`src/rtl/lsu_pkg.sv`:
```
// Shared encodings for the load/store unit: access sizes and FSM states.
// Also holds the word-alignment helper used for RAM addressing.
package lsu_pkg;

  typedef enum logic [1:0] {
    SZ_BYTE = 2'b00,
    SZ_HALF = 2'b01,
    SZ_WORD = 2'b10,
    SZ_ILL  = 2'b11
  } size_e;

  typedef enum logic [1:0] {
    ST_IDLE = 2'd0,
    ST_RD   = 2'd1,
    ST_WR   = 2'd2,
    ST_RSP  = 2'd3
  } state_e;

  function automatic logic [31:0] word_align(input logic [31:0] a);
    return {a[31:2], 2'b00};
  endfunction

endpackage

```
`src/rtl/memory_lsu_if.sv`:
```
// Core-side request/response handshake of the load/store unit.
// master = memory stage of the core, slave = memory_lsu.
interface memory_lsu_if;
  logic        iREQ_VALID;
  logic        oREQ_READY;
  logic        iREQ_WE;
  logic [1:0]  iREQ_SIZE;
  logic        iREQ_UNSIGNED;
  logic [31:0] iREQ_ADDR;
  logic [31:0] iREQ_WDATA;
  logic        oRSP_VALID;
  logic [31:0] oRSP_RDATA;
  logic        oRSP_ERR;

  modport master (
    output iREQ_VALID, iREQ_WE, iREQ_SIZE, iREQ_UNSIGNED, iREQ_ADDR, iREQ_WDATA,
    input  oREQ_READY, oRSP_VALID, oRSP_RDATA, oRSP_ERR
  );

  modport slave (
    input  iREQ_VALID, iREQ_WE, iREQ_SIZE, iREQ_UNSIGNED, iREQ_ADDR, iREQ_WDATA,
    output oREQ_READY, oRSP_VALID, oRSP_RDATA, oRSP_ERR
  );
endinterface

```
`src/rtl/lsu_lane_align.sv`:
```
// Little-endian lane steering: extracts/extends load data from a RAM word and
// merges sub-word store data into a RAM word. Purely combinational.
module lsu_lane_align
  import lsu_pkg::*;
(
  input  logic [1:0]  lane,
  input  size_e       size,
  input  logic        is_unsigned,
  input  logic [31:0] rword,
  input  logic [31:0] wdata,
  output logic [31:0] ldata,
  output logic [31:0] mword
);

  function automatic logic [31:0] extend(input logic [15:0] v, input logic is_half,
                                         input logic uns);
    logic signed [15:0] h_s;
    logic signed [7:0]  b_s;
    h_s = signed'(v);
    b_s = signed'(v[7:0]);
    if (is_half) return uns ? {16'h0000, v} : 32'(h_s);
    return uns ? {24'h000000, v[7:0]} : 32'(b_s);
  endfunction

  always_comb begin
    ldata = '0;
    mword = rword;
    case (size)
      SZ_BYTE: begin
        ldata = extend({8'h00, rword[8*lane +: 8]}, 1'b0, is_unsigned);
        mword[8*lane +: 8] = wdata[7:0];
      end
      SZ_HALF: begin
        ldata = extend(rword[16*lane[1] +: 16], 1'b1, is_unsigned);
        mword[16*lane[1] +: 16] = wdata[15:0];
      end
      SZ_WORD: begin
        ldata = rword;
        mword = wdata;
      end
      default: ;
    endcase
  end

endmodule

```
`src/rtl/memory_lsu.sv`:
```
// Load/store initiator for the word-addressed RAM responder: sub-word stores
// are read-modify-write, loads are extended, bad requests never touch the RAM.
module memory_lsu
  import lsu_pkg::*;
#(
  parameter logic [31:0] RAM_ORIGIN = 32'h100,
  parameter logic [31:0] RAM_LENGTH = 32'h08000
) (
  input  logic              iRAM_CLK,
  input  logic              iRAM_RST,
  memory_lsu_if.slave       req,
  output logic              oRAM_CE,
  output logic              oRAM_RD,
  output logic              oRAM_WR,
  output logic [31:0]       oRAM_ADDR,
  output logic [31:0]       oRAM_WDATA,
  input  logic [31:0]       iRAM_RDATA
);

  state_e      state_q, state_d;
  logic [31:0] addr_q, addr_d;
  logic [31:0] wdata_q, wdata_d;
  logic [31:0] word_q, word_d;
  logic [31:0] rsp_rdata_q, rsp_rdata_d;
  size_e       size_q, size_d;
  logic        we_q, we_d;
  logic        uns_q, uns_d;
  logic        rsp_err_q, rsp_err_d;

  logic        accept;
  logic [31:0] align_rword;
  logic [31:0] ld_data;
  logic [31:0] merged;

  // Window bounds are compared in 33 bits so ORIGIN+LENGTH cannot wrap.
  function automatic logic req_error(input logic [1:0] sz, input logic [31:0] a);
    logic [32:0] a33, lo, hi;
    a33 = {1'b0, a};
    lo  = {1'b0, RAM_ORIGIN};
    hi  = lo + {1'b0, RAM_LENGTH};
    return (sz == SZ_ILL) ||
           ((sz == SZ_HALF) && a[0]) ||
           ((sz == SZ_WORD) && (a[1:0] != 2'b00)) ||
           (a33 < lo) || (a33 >= hi);
  endfunction

  assign accept = req.iREQ_VALID && (state_q == ST_IDLE);

  // In RD the live RAM word is used for load extraction; in WR the captured word.
  assign align_rword = (state_q == ST_RD) ? iRAM_RDATA : word_q;

  lsu_lane_align u_align (
    .lane        (addr_q[1:0]),
    .size        (size_q),
    .is_unsigned (uns_q),
    .rword       (align_rword),
    .wdata       (wdata_q),
    .ldata       (ld_data),
    .mword       (merged)
  );

  always_comb begin
    state_d     = state_q;
    addr_d      = addr_q;
    wdata_d     = wdata_q;
    word_d      = word_q;
    rsp_rdata_d = rsp_rdata_q;
    size_d      = size_q;
    we_d        = we_q;
    uns_d       = uns_q;
    rsp_err_d   = rsp_err_q;
    case (state_q)
      ST_IDLE: begin
        if (accept) begin
          addr_d      = req.iREQ_ADDR;
          wdata_d     = req.iREQ_WDATA;
          size_d      = size_e'(req.iREQ_SIZE);
          we_d        = req.iREQ_WE;
          uns_d       = req.iREQ_UNSIGNED;
          rsp_rdata_d = '0;
          rsp_err_d   = 1'b0;
          if (req_error(req.iREQ_SIZE, req.iREQ_ADDR)) begin
            rsp_err_d = 1'b1;
            state_d   = ST_RSP;
          end else if (!req.iREQ_WE) begin
            state_d = ST_RD;
          end else if (size_e'(req.iREQ_SIZE) == SZ_WORD) begin
            state_d = ST_WR;
          end else begin
            state_d = ST_RD;
          end
        end
      end
      ST_RD: begin
        if (we_q) begin
          word_d  = iRAM_RDATA;
          state_d = ST_WR;
        end else begin
          rsp_rdata_d = ld_data;
          state_d     = ST_RSP;
        end
      end
      ST_WR:   state_d = ST_RSP;
      ST_RSP:  state_d = ST_IDLE;
      default: state_d = ST_IDLE;
    endcase
  end

  always_ff @(posedge iRAM_CLK or negedge iRAM_RST) begin
    if (!iRAM_RST) begin
      state_q     <= ST_IDLE;
      addr_q      <= '0;
      wdata_q     <= '0;
      word_q      <= '0;
      rsp_rdata_q <= '0;
      size_q      <= SZ_BYTE;
      we_q        <= 1'b0;
      uns_q       <= 1'b0;
      rsp_err_q   <= 1'b0;
    end else begin
      state_q     <= state_d;
      addr_q      <= addr_d;
      wdata_q     <= wdata_d;
      word_q      <= word_d;
      rsp_rdata_q <= rsp_rdata_d;
      size_q      <= size_d;
      we_q        <= we_d;
      uns_q       <= uns_d;
      rsp_err_q   <= rsp_err_d;
    end
  end

  // RAM strobes decode from the state register alone, so an async reset
  // drops WR before the next edge can commit a partial write.
  assign oRAM_CE    = (state_q == ST_RD) || (state_q == ST_WR);
  assign oRAM_RD    = (state_q == ST_RD);
  assign oRAM_WR    = (state_q == ST_WR);
  assign oRAM_ADDR  = oRAM_CE ? word_align(addr_q) : 32'h0;
  assign oRAM_WDATA = oRAM_WR ? merged : 32'h0;

  assign req.oREQ_READY = (state_q == ST_IDLE);
  assign req.oRSP_VALID = (state_q == ST_RSP);
  assign req.oRSP_RDATA = (state_q == ST_RSP) ? rsp_rdata_q : 32'h0;
  assign req.oRSP_ERR   = (state_q == ST_RSP) && rsp_err_q;

endmodule

```
`src/flat_wrapper.sv`:
```
// flat-port wrapper written by rule: the top's interface ports become plain ports
module memory_lsu_flat import lsu_pkg::*;
#(
  parameter logic [31:0] RAM_ORIGIN = 32'h100,
  parameter logic [31:0] RAM_LENGTH = 32'h08000
)
  (iRAM_CLK, iRAM_RST, oRAM_CE, oRAM_RD, oRAM_WR, oRAM_ADDR, oRAM_WDATA, iRAM_RDATA, req_iREQ_VALID, req_iREQ_WE, req_iREQ_SIZE, req_iREQ_UNSIGNED, req_iREQ_ADDR, req_iREQ_WDATA, req_oREQ_READY, req_oRSP_VALID, req_oRSP_RDATA, req_oRSP_ERR);
  memory_lsu_if req_i ();
  input  logic iRAM_CLK;
  input  logic iRAM_RST;
  output logic oRAM_CE;
  output logic oRAM_RD;
  output logic oRAM_WR;
  output logic [31:0] oRAM_ADDR;
  output logic [31:0] oRAM_WDATA;
  input  logic [31:0] iRAM_RDATA;
  input wire logic [$bits(req_i.iREQ_VALID)-1:0] req_iREQ_VALID;
  input wire logic [$bits(req_i.iREQ_WE)-1:0] req_iREQ_WE;
  input wire logic [$bits(req_i.iREQ_SIZE)-1:0] req_iREQ_SIZE;
  input wire logic [$bits(req_i.iREQ_UNSIGNED)-1:0] req_iREQ_UNSIGNED;
  input wire logic [$bits(req_i.iREQ_ADDR)-1:0] req_iREQ_ADDR;
  input wire logic [$bits(req_i.iREQ_WDATA)-1:0] req_iREQ_WDATA;
  output wire logic [$bits(req_i.oREQ_READY)-1:0] req_oREQ_READY;
  output wire logic [$bits(req_i.oRSP_VALID)-1:0] req_oRSP_VALID;
  output wire logic [$bits(req_i.oRSP_RDATA)-1:0] req_oRSP_RDATA;
  output wire logic [$bits(req_i.oRSP_ERR)-1:0] req_oRSP_ERR;
  assign req_i.iREQ_VALID = req_iREQ_VALID;
  assign req_i.iREQ_WE = req_iREQ_WE;
  assign req_i.iREQ_SIZE = req_iREQ_SIZE;
  assign req_i.iREQ_UNSIGNED = req_iREQ_UNSIGNED;
  assign req_i.iREQ_ADDR = req_iREQ_ADDR;
  assign req_i.iREQ_WDATA = req_iREQ_WDATA;
  assign req_oREQ_READY = req_i.oREQ_READY;
  assign req_oRSP_VALID = req_i.oRSP_VALID;
  assign req_oRSP_RDATA = req_i.oRSP_RDATA;
  assign req_oRSP_ERR = req_i.oRSP_ERR;
  memory_lsu #(.RAM_ORIGIN(RAM_ORIGIN), .RAM_LENGTH(RAM_LENGTH)) u_core (.iRAM_CLK(iRAM_CLK), .iRAM_RST(iRAM_RST), .req(req_i), .oRAM_CE(oRAM_CE), .oRAM_RD(oRAM_RD), .oRAM_WR(oRAM_WR), .oRAM_ADDR(oRAM_ADDR), .oRAM_WDATA(oRAM_WDATA), .iRAM_RDATA(iRAM_RDATA));
endmodule
```
`config.mk`:
```
export PLATFORM = asap7
export DESIGN_NAME = memory_lsu_flat
export DESIGN_NICKNAME = d
export VERILOG_FILES = /design/src/rtl/lsu_pkg.sv /design/src/rtl/memory_lsu_if.sv /design/src/rtl/lsu_lane_align.sv /design/src/rtl/memory_lsu.sv /design/src/flat_wrapper.sv
export SDC_FILE = /design/constraint.sdc
export NUM_CORES = 1
export LEC_CHECK = 0
export BUFFER_PORTS_ARGS = -buffer_cell BUFx2_ASAP7_75t_R
export CAP_MARGIN = 20
export CORE_UTILIZATION = 40
export CORNER = TC
export CTS_CLUSTER_SIZE = 20
export DETAILED_ROUTE_END_ITERATION = 10
export PLACE_DENSITY = 0.73
export SYNTH_ARGS = -nofsm -noshare
export SYNTH_HDL_FRONTEND = slang
export SYNTH_SLANG_ARGS = --single-unit
export TNS_END_PERCENT = 50
```
`constraint.sdc`:
```
# times in ps, capacitances in fF
create_clock -name iRAM_CLK -period 540 [get_ports iRAM_CLK]
set_input_delay 81 -clock iRAM_CLK [delete_from_list [all_inputs] [get_ports iRAM_CLK]]
set_output_delay 81 -clock iRAM_CLK [all_outputs]
set_load 5 [all_outputs]
```
==> results.py, run 1 <==
metrics = {
    "status": {
        "outcome": "finished, final reports clean",
    },
    "placed_design": {
        "dp_cells": 1317,
        "dp_hpwl_um": 2667,
        "placed_cell_area_um2": 147.3,
        "port_buffers": 202,
        "pre_cts_ws_ps": 100.9,
        "gp_congestion": 0.6354,
    },
    "critical_path": {
        "end_kind": "output port",
        "path_buf_inv": 3,
        "path_cells": "INVx3, NAND2x1, BUFx3, AO21x1, AND2x2, OA21x2, BUFx2",
        "path_class": "flip-flop to output port",
        "critPathRequiredTime_ps": 459,
        "crit_slowest_cell": "DFFASRHQNx1",
        "crit_fanout": 23,
        "critPathLaunchType": "flip-flop",
        "max_stage_delay_ps": 94,
        "crit_arrival_ps": 440,
        "crit_family": "buffers and inverters",
    },
    "detailed_routing": {
        "route.m3.wl_um": 1651,
        "dr_wl_m4_um": 406,
        "via_per_inst": 7.552,
        "ant_nets": 0,
        "first_pass_iters": 4,
        "drt-m2-wl_um": 1177,
        "drc_errors": 0,
        "drt_iter0_drc": 318,
        "drt-total-wl_um": 3476,
        "avgRoutedWirePerCell_um": 2.579,
        "routed-via-count": 10180,
    },
    "synth": {
        "yosysMostFrequentCell": "NOR2x1",
        "syn_area_um2": 127.4,
        "ys_ff_latch": 135,
        "ys_types": 33,
        "synth_top_area_cell": "DFFASRHQNx1",
        "yosys_warnings": 1,
        "synth_commonest_cells": "NOR2x1, DFFASRHQNx1, AO21x1",
        "ys_seq_area_frac": 0.4017,
        "ys_top_cells_by_area": "DFFASRHQNx1, NOR2x1, AO21x1, OA31x2, OA21x2",
        "avgSynthCellArea_um2": 0.1391,
        "synth_ff_type": "DFFASRHQNx1",
        "async_reset_ff_frac": 1.000,
        "synth_top_area_frac": 0.4017,
        "syn-instance-count": 916,
    },
    "sta": {
        "whs_ps": 15.53,
        "setup-violations-final": 0,
        "min_period_over_period": 0.9644,
        "slew_headroom": 0.3196,
        "rsz0062_at_grt": "no",
        "worst_pin_slew_ps": 217.7,
        "fin_crit_ps": 520.8,
        "fin_ws_ps": 19.20,
        "finalSetupTns_ps": 0,
        "fmax_mhz": 1920,
        "timing.final.hold_violations": 0,
        "drv_slew": 0,
        "fin_skew_ps": 6.817,
    },
    "flow_run": {
        "maxCapViolations": 0,
    },
    "clock_network": {
        "clock-sinks": 135,
        "cts_buffers": 17,
        "htree_levels": 4,
        "cts_max_path_buffers": 2,
        "clk_latency_ps": 86,
        "path_clk_slew_ps": 16,
        "clock_tree.root_cell": "BUFx4",
        "cts_tree": "built",
    },
    "cells_and_area": {
        "n_antenna_cell": 0,
        "syn_to_final_growth_pct": 19.99,
        "nets": 1310,
        "drive_gt1_frac": 0.3571,
        "fin_cells": 1348,
        "final_core_util": 0.4888,
        "final_area_um2": 152.9,
        "multiInputGateArea_um2": 68.19,
        "area.sequential_um2": 51.18,
        "num-fill-cells": 1676,
    },
    "power": {
        "powerDensity_mw_per_mm2": 15250,
        "p_leak_nw": 107.0,
        "pwr-share-comb": 0.603,
        "sw_frac_of_total": 0.4601,
        "report.power.total_mw": 2.332,
        "power_frac_seq": 0.272,
        "p_switching_mw": 1.073,
        "ir_worst_vdd_mv": 3.559,
        "p_clk_frac": 0.125,
        "p_int_mw": 1.259,
    },
    "global_route": {
        "grt_max_degree": 147,
        "overflow": 0,
        "grt_pass1_vias": 9026,
        "grt_pass1_wl_um": 5126,
        "track_usage": 0.1054,
    },
    "floorplan": {
        "start_util": 0.4074,
        "ioPinCount": 205,
        "row_count": 65,
        "die_area_um2": 393.9,
        "die_w_um": 19.85,
        "core_region_area_um2": 312.7,
        "die_h_um": 19.85,
    },
    "min_path": {
        "min_path_type": "primary input to flip-flop",
    },
}
power groups by stage:
stage / combinational (mW) / clock (mW) / sequential [mW]
final: 1.41 / 0.292 / 0.634
after global routing: 1.46 / 0.302 / 0.642
after CTS: 1.39 / 0.293 / 0.633
after detailed placement: 1.39 / 0 / 0.639
after global placement: 1.38 / 0 / 0.638
after floorplan: 1.18 / 0 / 0.611
per-layer routing:
layer	global-route usage	up-vias
M3	0.2082	837
M4	0.03134	196
M7	0	-
M5	0.04385	2
M2	0.2343	5479
M6	0	0
M1	-	3666
worst paths after layout:
check	from	to	slack [ps]	cells past startpoint
min in group asynchronous	iRAM_RST	u_core.addr_q[6]	17	1
max	u_core.state_q[0]	oRAM_WDATA[15]	19	7
max reg2reg	u_core.state_q[0]	u_core.rsp_rdata_q[25]	125	6
min	req_iREQ_WDATA[18]	u_core.wdata_q[18]	16	2
max in group asynchronous	iRAM_RST	u_core.rsp_rdata_q[21]	357	2
min reg2reg	u_core.wdata_q[24]	u_core.wdata_q[24]	71	2
final cells by class:
class | instances | area share
Sequential cell | 135 | 0.3348
Multi-Input combinational cell | 657 | 0.4461
Timing Repair Buffer | 219 | 0.1108
Clock buffer | 21 | 0.02718
Tap cell | 130 | 0.02480
Tie cell | 137 | 0.03920
Inverter | 40 | 0.01192
Clock inverter | 9 | 0.005246
flip-flops by register name (all words and copies together), names as in the netlist:
register,cells
u_core.word_q,32
u_core.rsp_rdata_q,32
u_core.we_q,1
u_core.state_q,2
u_core.rsp_err_q,1
u_core.size_q,2
u_core.addr_q,32
u_core.wdata_q,32
u_core.uns_q,1
logic make-up (layout without fill, tap and decap cells):
group,after synthesis,after routing,share of synthesized area
compound gates,357,357,0.3260
buf+inv,122,289,0.06329
flops,135,135,0.4017
other cells,2,137,0.0006867
simple gates,300,300,0.2083
repair_timing:
action	in CTS	in global routing
setup buffers	0	0
resized for setup	0	3
hold buffers	0	0
setup endpoints to repair	0	45
cells in the final DEF (no fill, tap or decap), types with 12 or more instances in the layout:
master,instances
OA21x2,63
AO21x1,134
BUFx10,21
NAND2x1,19
INVx1,37
TIEHIx1,135
AO32x1,12
BUFx2,201
DFFASRHQNx1,135
AND2x2,35
NOR2x1,154
OA31x2,31
AND3x1,44
BUFx3,12
OR3x1,26
OA211x2,33
OAI21x1,41
AO221x1,12
No activity file was read; power rests on OpenSTA's default activity.
==> run 2, diff against run 1 <==
--- a/config.mk
+++ b/config.mk
@@ -14,5 +14,7 @@
 export PLACE_DENSITY = 0.73
 export SYNTH_ARGS = -nofsm -noshare
 export SYNTH_HDL_FRONTEND = slang
+export SYNTH_HIERARCHICAL = 1
+export SYNTH_MINIMUM_KEEP_SIZE = 0
 export SYNTH_SLANG_ARGS = --single-unit
 export TNS_END_PERCENT = 50
==> run 2 against run 1 <==
Clock power down 2%. Maximum frequency up 0.49%. Combinational power about the same. Hold slack worse by 2.5 ps. Register-to-register slack worse by 39 ps. Total power down 3.1%. Largest power group unchanged. Wire length down 8.8%. Cell count down 1.8%.
==> results.py, run 2 <==
metrics = {
    "cells_and_area": {
        "n_antenna_cell": 0,
        "drive_gt1_frac": 0.3194,
        "mostFrequentLayoutCells": "BUFx2, AO21x1, DFFASRHQNx1, TIEHIx1, NOR2x1",
        "nets": 1288,
        "final_common_cell": "BUFx2",
        "syn_to_final_growth_pct": 20.74,
    },
    "detailed_routing": {
        "drt-total-wl_um": 3171,
        "dr_wl_m4_um": 406,
        "first_pass_iters": 4,
        "route.m3.wl_um": 1503,
        "dr.max_layer_used": "M5",
        "via_per_inst": 7.294,
        "avgRoutedWirePerCell_um": 2.395,
        "drt-m2-wl_um": 1053,
        "drt_iter0_drc": 354,
        "routed-via-count": 9657,
        "drc_errors": 0,
        "ant_nets": 0,
    },
    "floorplan": {
        "die_area_um2": 374.8,
        "die_w_um": 19.36,
        "start_util": 0.4025,
        "core_region_area_um2": 299.5,
        "row_count": 64,
        "die_h_um": 19.36,
        "ioPinCount": 205,
    },
    "global_route": {
        "grt_max_degree": 100,
        "overflow": 0,
        "grt_pass1_wl_um": 4679,
        "track_usage": 0.1014,
        "grt_pass1_vias": 8707,
    },
    "sta": {
        "rsz0062_at_grt": "no",
        "worst_pin_slew_ps": 306.7,
        "finalSetupTns_ps": 0,
        "fin_ws_ps": 21.74,
        "fin_skew_ps": 5.446,
        "min_period_over_period": 0.9597,
        "slew_headroom": 0.04152,
        "drv_slew": 0,
        "fin_crit_ps": 518.3,
        "setup-violations-final": 0,
        "fmax_mhz": 1930,
        "timing.final.hold_violations": 0,
    },
    "clock_network": {
        "cts-hold-fix-buffers": 0,
        "cts_max_path_buffers": 2,
        "htree_levels": 4,
        "cts_resized": 0,
        "clk_latency_ps": 86,
        "clock_tree.root_cell": "BUFx4",
        "cts_tree": "built",
        "cts_buffers": 17,
        "clock-sinks": 135,
        "path_clk_slew_ps": 16,
        "cts_setup_buffers": 0,
    },
    "power": {
        "powerDensity_mw_per_mm2": 15530,
        "report.power.total_mw": 2.261,
        "p_leak_nw": 99.49,
        "ir_worst_vdd_mv": 4.358,
    },
    "synth": {
        "ys_ff_latch": 135,
        "synth_top_area_frac": 0.4245,
        "yosysMostFrequentCell": "AO21x1",
        "avgSynthCellArea_um2": 0.1359,
        "async_reset_ff_frac": 1.000,
        "synth_commonest_cells": "AO21x1, DFFASRHQNx1, NOR2x1",
        "ys_seq_area_frac": 0.4245,
        "synth_top_area_cell": "DFFASRHQNx1",
        "syn_area_um2": 120.6,
        "syn-instance-count": 887,
        "ys_types": 35,
        "synth_ff_type": "DFFASRHQNx1",
        "ys_top_cells_by_area": "DFFASRHQNx1, AO21x1, NOR2x1, AO32x1, AND2x2",
        "yosys_warnings": 34,
    },
    "placed_design": {
        "gp_congestion": 0.5896,
        "dp_hpwl_um": 2346,
        "pre_cts_ws_ps": 96.27,
        "port_buffers": 202,
    },
    "critical_path": {
        "reg2reg_slack_ps": 87,
        "path_buf_inv": 2,
        "ff2ff_path_depth": 8,
        "crit_top_cell": "AO21x1",
        "crit_arrival_ps": 437,
        "critPathRequiredTime_ps": 459,
        "path_cells": "AND2x2, BUFx3, NOR2x1, AO21x1, AO21x1, AND3x1, BUFx2",
        "end_kind": "output port",
        "critPathLaunchType": "flip-flop",
        "crit_slowest_cell": "DFFASRHQNx1",
        "regToRegStartpoint": "u_core/state_q[1]",
        "crit_family": "simple AND/OR/NAND/NOR gates",
        "path_class": "flip-flop to output port",
        "rr_endpoint": "u_core/rsp_rdata_q[19]",
        "max_stage_delay_ps": 75,
        "crit_fanout": 26,
    },
    "min_path": {
        "min_path_type": "primary input to async pin",
    },
    "status": {
        "outcome": "finished, final reports clean",
    },
    "flow_run": {
        "maxCapViolations": 0,
    },
}
## run 2: power breakdown
group | switching [mW] | total (mW) | internal (mW)
Clock | 0.126 | 0.285 | 0.159
Combinational | 0.822 | 1.41 | 0.589
Sequential | 0.0891 | 0.563 | 0.474
Total | 1.04 | 2.26 | 1.22
## run 2: layout make-up
| type | instances | area (um^2) |
|---|---|---|
| Clock buffer | 20 | 3.951 |
| Timing Repair Buffer | 219 | 16.59 |
| Sequential cell | 135 | 51.18 |
| Tie cell | 137 | 5.992 |
| Clock inverter | 10 | 0.8602 |
| Inverter | 80 | 3.558 |
| Fill cell | 1623 | 154.0 |
| Multi-Input combinational cell | 595 | 59.71 |
| Tap cell | 128 | 3.732 |
## run 2: worst max-delay path by stage
stage                                   to               from  slack [ps]  cells after the start
finish                      oRAM_WDATA[22]  u_core/state_q[1]          22                      7
global route                  oRAM_ADDR[3]  u_core/state_q[1]           7                      6
CTS                          oRAM_ADDR[15]  u_core/state_q[1]          20                      6
detailed placement  u_core/rsp_rdata_q[19]  u_core/state_q[1]          96                      8
global placement    u_core/rsp_rdata_q[30]  u_core/state_q[1]         101                      9
floorplan           u_core/rsp_rdata_q[20]  u_core/state_q[1]         127                     11
## run 2: metal layers
| layer | track usage | up-vias |
|---|---|---|
| M1 | - | 3509 |
| M5 | 0.04102 | 0 |
| M2 | 0.2243 | 5151 |
| M7 | 0 | - |
| M4 | 0.03543 | 175 |
| M6 | 0 | 0 |
| M3 | 0.1984 | 822 |
## run 2: kinds of logic after synthesis
kind of cell	count (synthesis)	share of synthesized area
AO/OA/AOI/OAI	273	0.2361
AND/OR/NAND/NOR	322	0.2592
flip-flops	135	0.4245
other	2	0.0007256
buffers and inverters	155	0.07957
## run 2: through the flow
step	utilization	instance area (um^2)	hold slack (ps)	instances
detailed placement	0.4699	140.8	69.94	1294
floorplan	-	126.5	59.84	1022
global placement	0.4694	140.6	69.37	1293
CTS	0.4860	145.6	14.84	1324
finish	0.4860	145.6	13.01	1324
global route	0.4860	145.6	10.48	1324
==> run 3, diff against run 2 <==
--- a/config.mk
+++ b/config.mk
@@ -5,13 +5,14 @@
 export SDC_FILE = /design/constraint.sdc
 export NUM_CORES = 1
 export LEC_CHECK = 0
-export BUFFER_PORTS_ARGS = -buffer_cell BUFx2_ASAP7_75t_R
+export ABC_AREA = 1
 export CAP_MARGIN = 20
 export CORE_UTILIZATION = 40
 export CORNER = TC
 export CTS_CLUSTER_SIZE = 20
 export DETAILED_ROUTE_END_ITERATION = 10
-export PLACE_DENSITY = 0.73
+export DONT_BUFFER_PORTS = 1
+export PLACE_DENSITY = 0.67
 export SYNTH_ARGS = -nofsm -noshare
 export SYNTH_HDL_FRONTEND = slang
 export SYNTH_HIERARCHICAL = 1
==> run 3 against run 2 <==
Total power is 8.1% higher. Hold slack worse by 0.35 ps. Global-route usage is 0.13 points higher. Register-to-register slack better by 24 ps. Largest cell class unchanged.
==> results.py, run 3 <==
metrics = {
    "status": {
        "outcome": "finished, final reports clean",
    },
    "placed_design": {
        "port_buffers": 0,
        "dp_hpwl_um": 2704,
        "gp_congestion": 0.6171,
        "placed_cell_area_um2": 144.8,
        "dp_cells": 1296,
        "pre_cts_ws_ps": 74.10,
    },
    "critical_path": {
        "path_class": "flip-flop to output port",
        "end_kind": "output port",
        "critPathLaunchType": "flip-flop",
        "critPathRequiredTime_ps": 459,
        "crit_arrival_ps": 450,
        "crit_fanout": 37,
    },
    "detailed_routing": {
        "via_per_inst": 7.258,
        "dr_wl_m4_um": 449,
        "drt-m2-wl_um": 1272,
        "drt-total-wl_um": 3681,
        "drc_errors": 0,
        "ant_nets": 0,
        "first_pass_iters": 4,
        "drt_iter0_drc": 248,
        "route.m3.wl_um": 1802,
        "routed-via-count": 10420,
        "avgRoutedWirePerCell_um": 2.563,
    },
    "clock_network": {
        "cts_tree": "built",
        "htree_levels": 4,
        "clock-sinks": 135,
        "clock_tree.root_cell": "BUFx4",
        "path_clk_slew_ps": 18,
        "cts_buffers": 17,
        "cts_max_path_buffers": 2,
        "clk_latency_ps": 87,
    },
    "power": {
        "powerDensity_mw_per_mm2": 15390,
        "ir_worst_vdd_mv": 4.671,
        "p_leak_nw": 107.4,
    },
    "global_route": {
        "overflow": 0,
        "grt_max_degree": 136,
        "track_usage": 0.1028,
        "grt_pass1_vias": 9405,
        "grt_pass1_wl_um": 5479,
    },
    "cells_and_area": {
        "final_common_cell": "NOR2x1",
        "final_area_um2": 158.8,
        "nets": 1388,
        "n_antenna_cell": 0,
        "syn_to_final_growth_pct": 11.71,
        "mostFrequentLayoutCells": "NOR2x1, DFFASRHQNx1, TIEHIx1",
        "drive_gt1_frac": 0.2396,
        "fin_cells": 1436,
    },
    "floorplan": {
        "die_w_um": 20.85,
        "die_h_um": 20.85,
        "row_count": 69,
        "ioPinCount": 205,
        "die_area_um2": 434.9,
        "start_util": 0.4062,
        "core_region_area_um2": 350.1,
    },
    "sta": {
        "min_period_over_period": 0.9831,
        "finalSetupTns_ps": 0,
        "fin_ws_ps": 9.146,
        "timing.final.hold_violations": 0,
        "fin_crit_ps": 530.9,
        "fmax_mhz": 1884,
        "slew_headroom": 0.1953,
        "rsz0062_at_grt": "yes",
        "drv_slew": 0,
        "setup-violations-final": 0,
        "whs_ps": 12.66,
        "worst_pin_slew_ps": 257.5,
        "fin_skew_ps": 6.743,
    },
    "synth": {
        "synth_ff_type": "DFFASRHQNx1",
        "async_reset_ff_frac": 1.000,
        "syn-instance-count": 1079,
        "synth_commonest_cells": "NOR2x1, DFFASRHQNx1, INVx1",
        "ys_ff_latch": 135,
        "avgSynthCellArea_um2": 0.1318,
        "synth_top_area_cell": "DFFASRHQNx1",
        "syn_area_um2": 142.2,
        "ys_top_cells_by_area": "DFFASRHQNx1, NOR2x1, AO21x1, AOI21x1, OAI21x1",
        "synth_top_area_frac": 0.3599,
        "yosys_warnings": 34,
        "ys_types": 33,
        "yosysMostFrequentCell": "NOR2x1",
        "ys_seq_area_frac": 0.3599,
    },
    "flow_run": {
        "maxCapViolations": 0,
    },
    "min_path": {
        "min_path_type": "primary input to flip-flop",
    },
}
## run 3: cell count changes in the layout (fill, tap and decap cells not counted), sizes merged, moves of 31 or more
| cell | before | now |
|---|---|---|
| INV | 90 | 121 |
| OAI21 | 2 | 57 |
| NOR2 | 131 | 226 |
| AOI21 | 1 | 64 |
| OA21 | 40 | 4 |
| BUF | 239 | 153 |
| AO32 | 48 | 0 |
## run 3: final cells by class
type | instances | area [um^2]
well taps | 138 | 4.024
flip-flops and latches | 135 | 51.18
repair inverters | 1 | 0.05832
multi-input cells | 749 | 75.85
fillers | 1827 | 191.2
inverters | 108 | 4.943
repair buffers | 136 | 11.15
tie cells | 137 | 5.992
clock inverters | 15 | 2.289
clock buffers | 17 | 3.368
## run 3: worst paths after layout
kind | from | to | slack, ps | cells after the start
worst max-delay path | u_core/state_q[0] | oRAM_ADDR[2] | 9 | 6
worst min-delay path | iRAM_RDATA[2] | u_core/word_q[2] | 13 | 2
worst max register to register | u_core/state_q[1] | u_core/rsp_rdata_q[16] | 111 | 12
worst min register to register | u_core/rsp_rdata_q[23] | u_core/rsp_rdata_q[23] | 67 | 2
max in group asynchronous | iRAM_RST | u_core/rsp_rdata_q[23] | 432 | 2
min in group asynchronous | iRAM_RST | u_core/word_q[29] | 25 | 2
## run 3: metal layers
| layer | share of wire | vias up | GRT usage |
|---|---|---|---|
| M2 | 0.35 | 5697 | 0.2221 |
| M1 | - | 3790 | - |
| M3 | 0.49 | 794 | 0.2086 |
| M7 | 0 | - | 0 |
| M4 | 0.12 | 139 | 0.04263 |
| M6 | 0 | 0 | 0 |
| M5 | 0.043 | 2 | 0.02915 |
## run 3: report_power, final
part | internal (mW) | leakage (nW) | switching, mW | total, mW
logic | 0.538 | 77.9 | 1.03 | 1.57
registers | 0.481 | 22.4 | 0.101 | 0.582
clock network | 0.148 | 7.15 | 0.148 | 0.296
total | 1.17 | 107 | 1.28 | 2.44
## run 3: timing repair
action                                 4_1_cts  5_1_grt
setup buffers                                4        1
cloned                                       1        0
hold buffers                               101        1
endpoints found under the hold margin      235        1
setup endpoints to repair                   26       25
pin swaps                                    2        0
## run 3: kinds of logic after synthesis
group           synth area share
compound gates            0.2481
xor+xnor                0.001128
buf+inv                   0.1070
flops                     0.3599
other cells            0.0006152
simple gates              0.2832
## run 3: through the flow
step | power [mW] | util
after floorplan | 2.023 | -
after global placement | 2.092 | 0.4133
after detailed placement | 2.103 | 0.4137
after CTS | 2.433 | 0.4530
after global routing | 2.525 | 0.4537
final | 2.444 | 0.4537
## run 3: worst max-delay path: stages (launching register included)
cell         delay, ps
DFFASRHQNx1         71
BUFx3               52
INVx1               41
NOR2x2              33
NOR2x1              17
BUFx3               48
NOR2x1              65
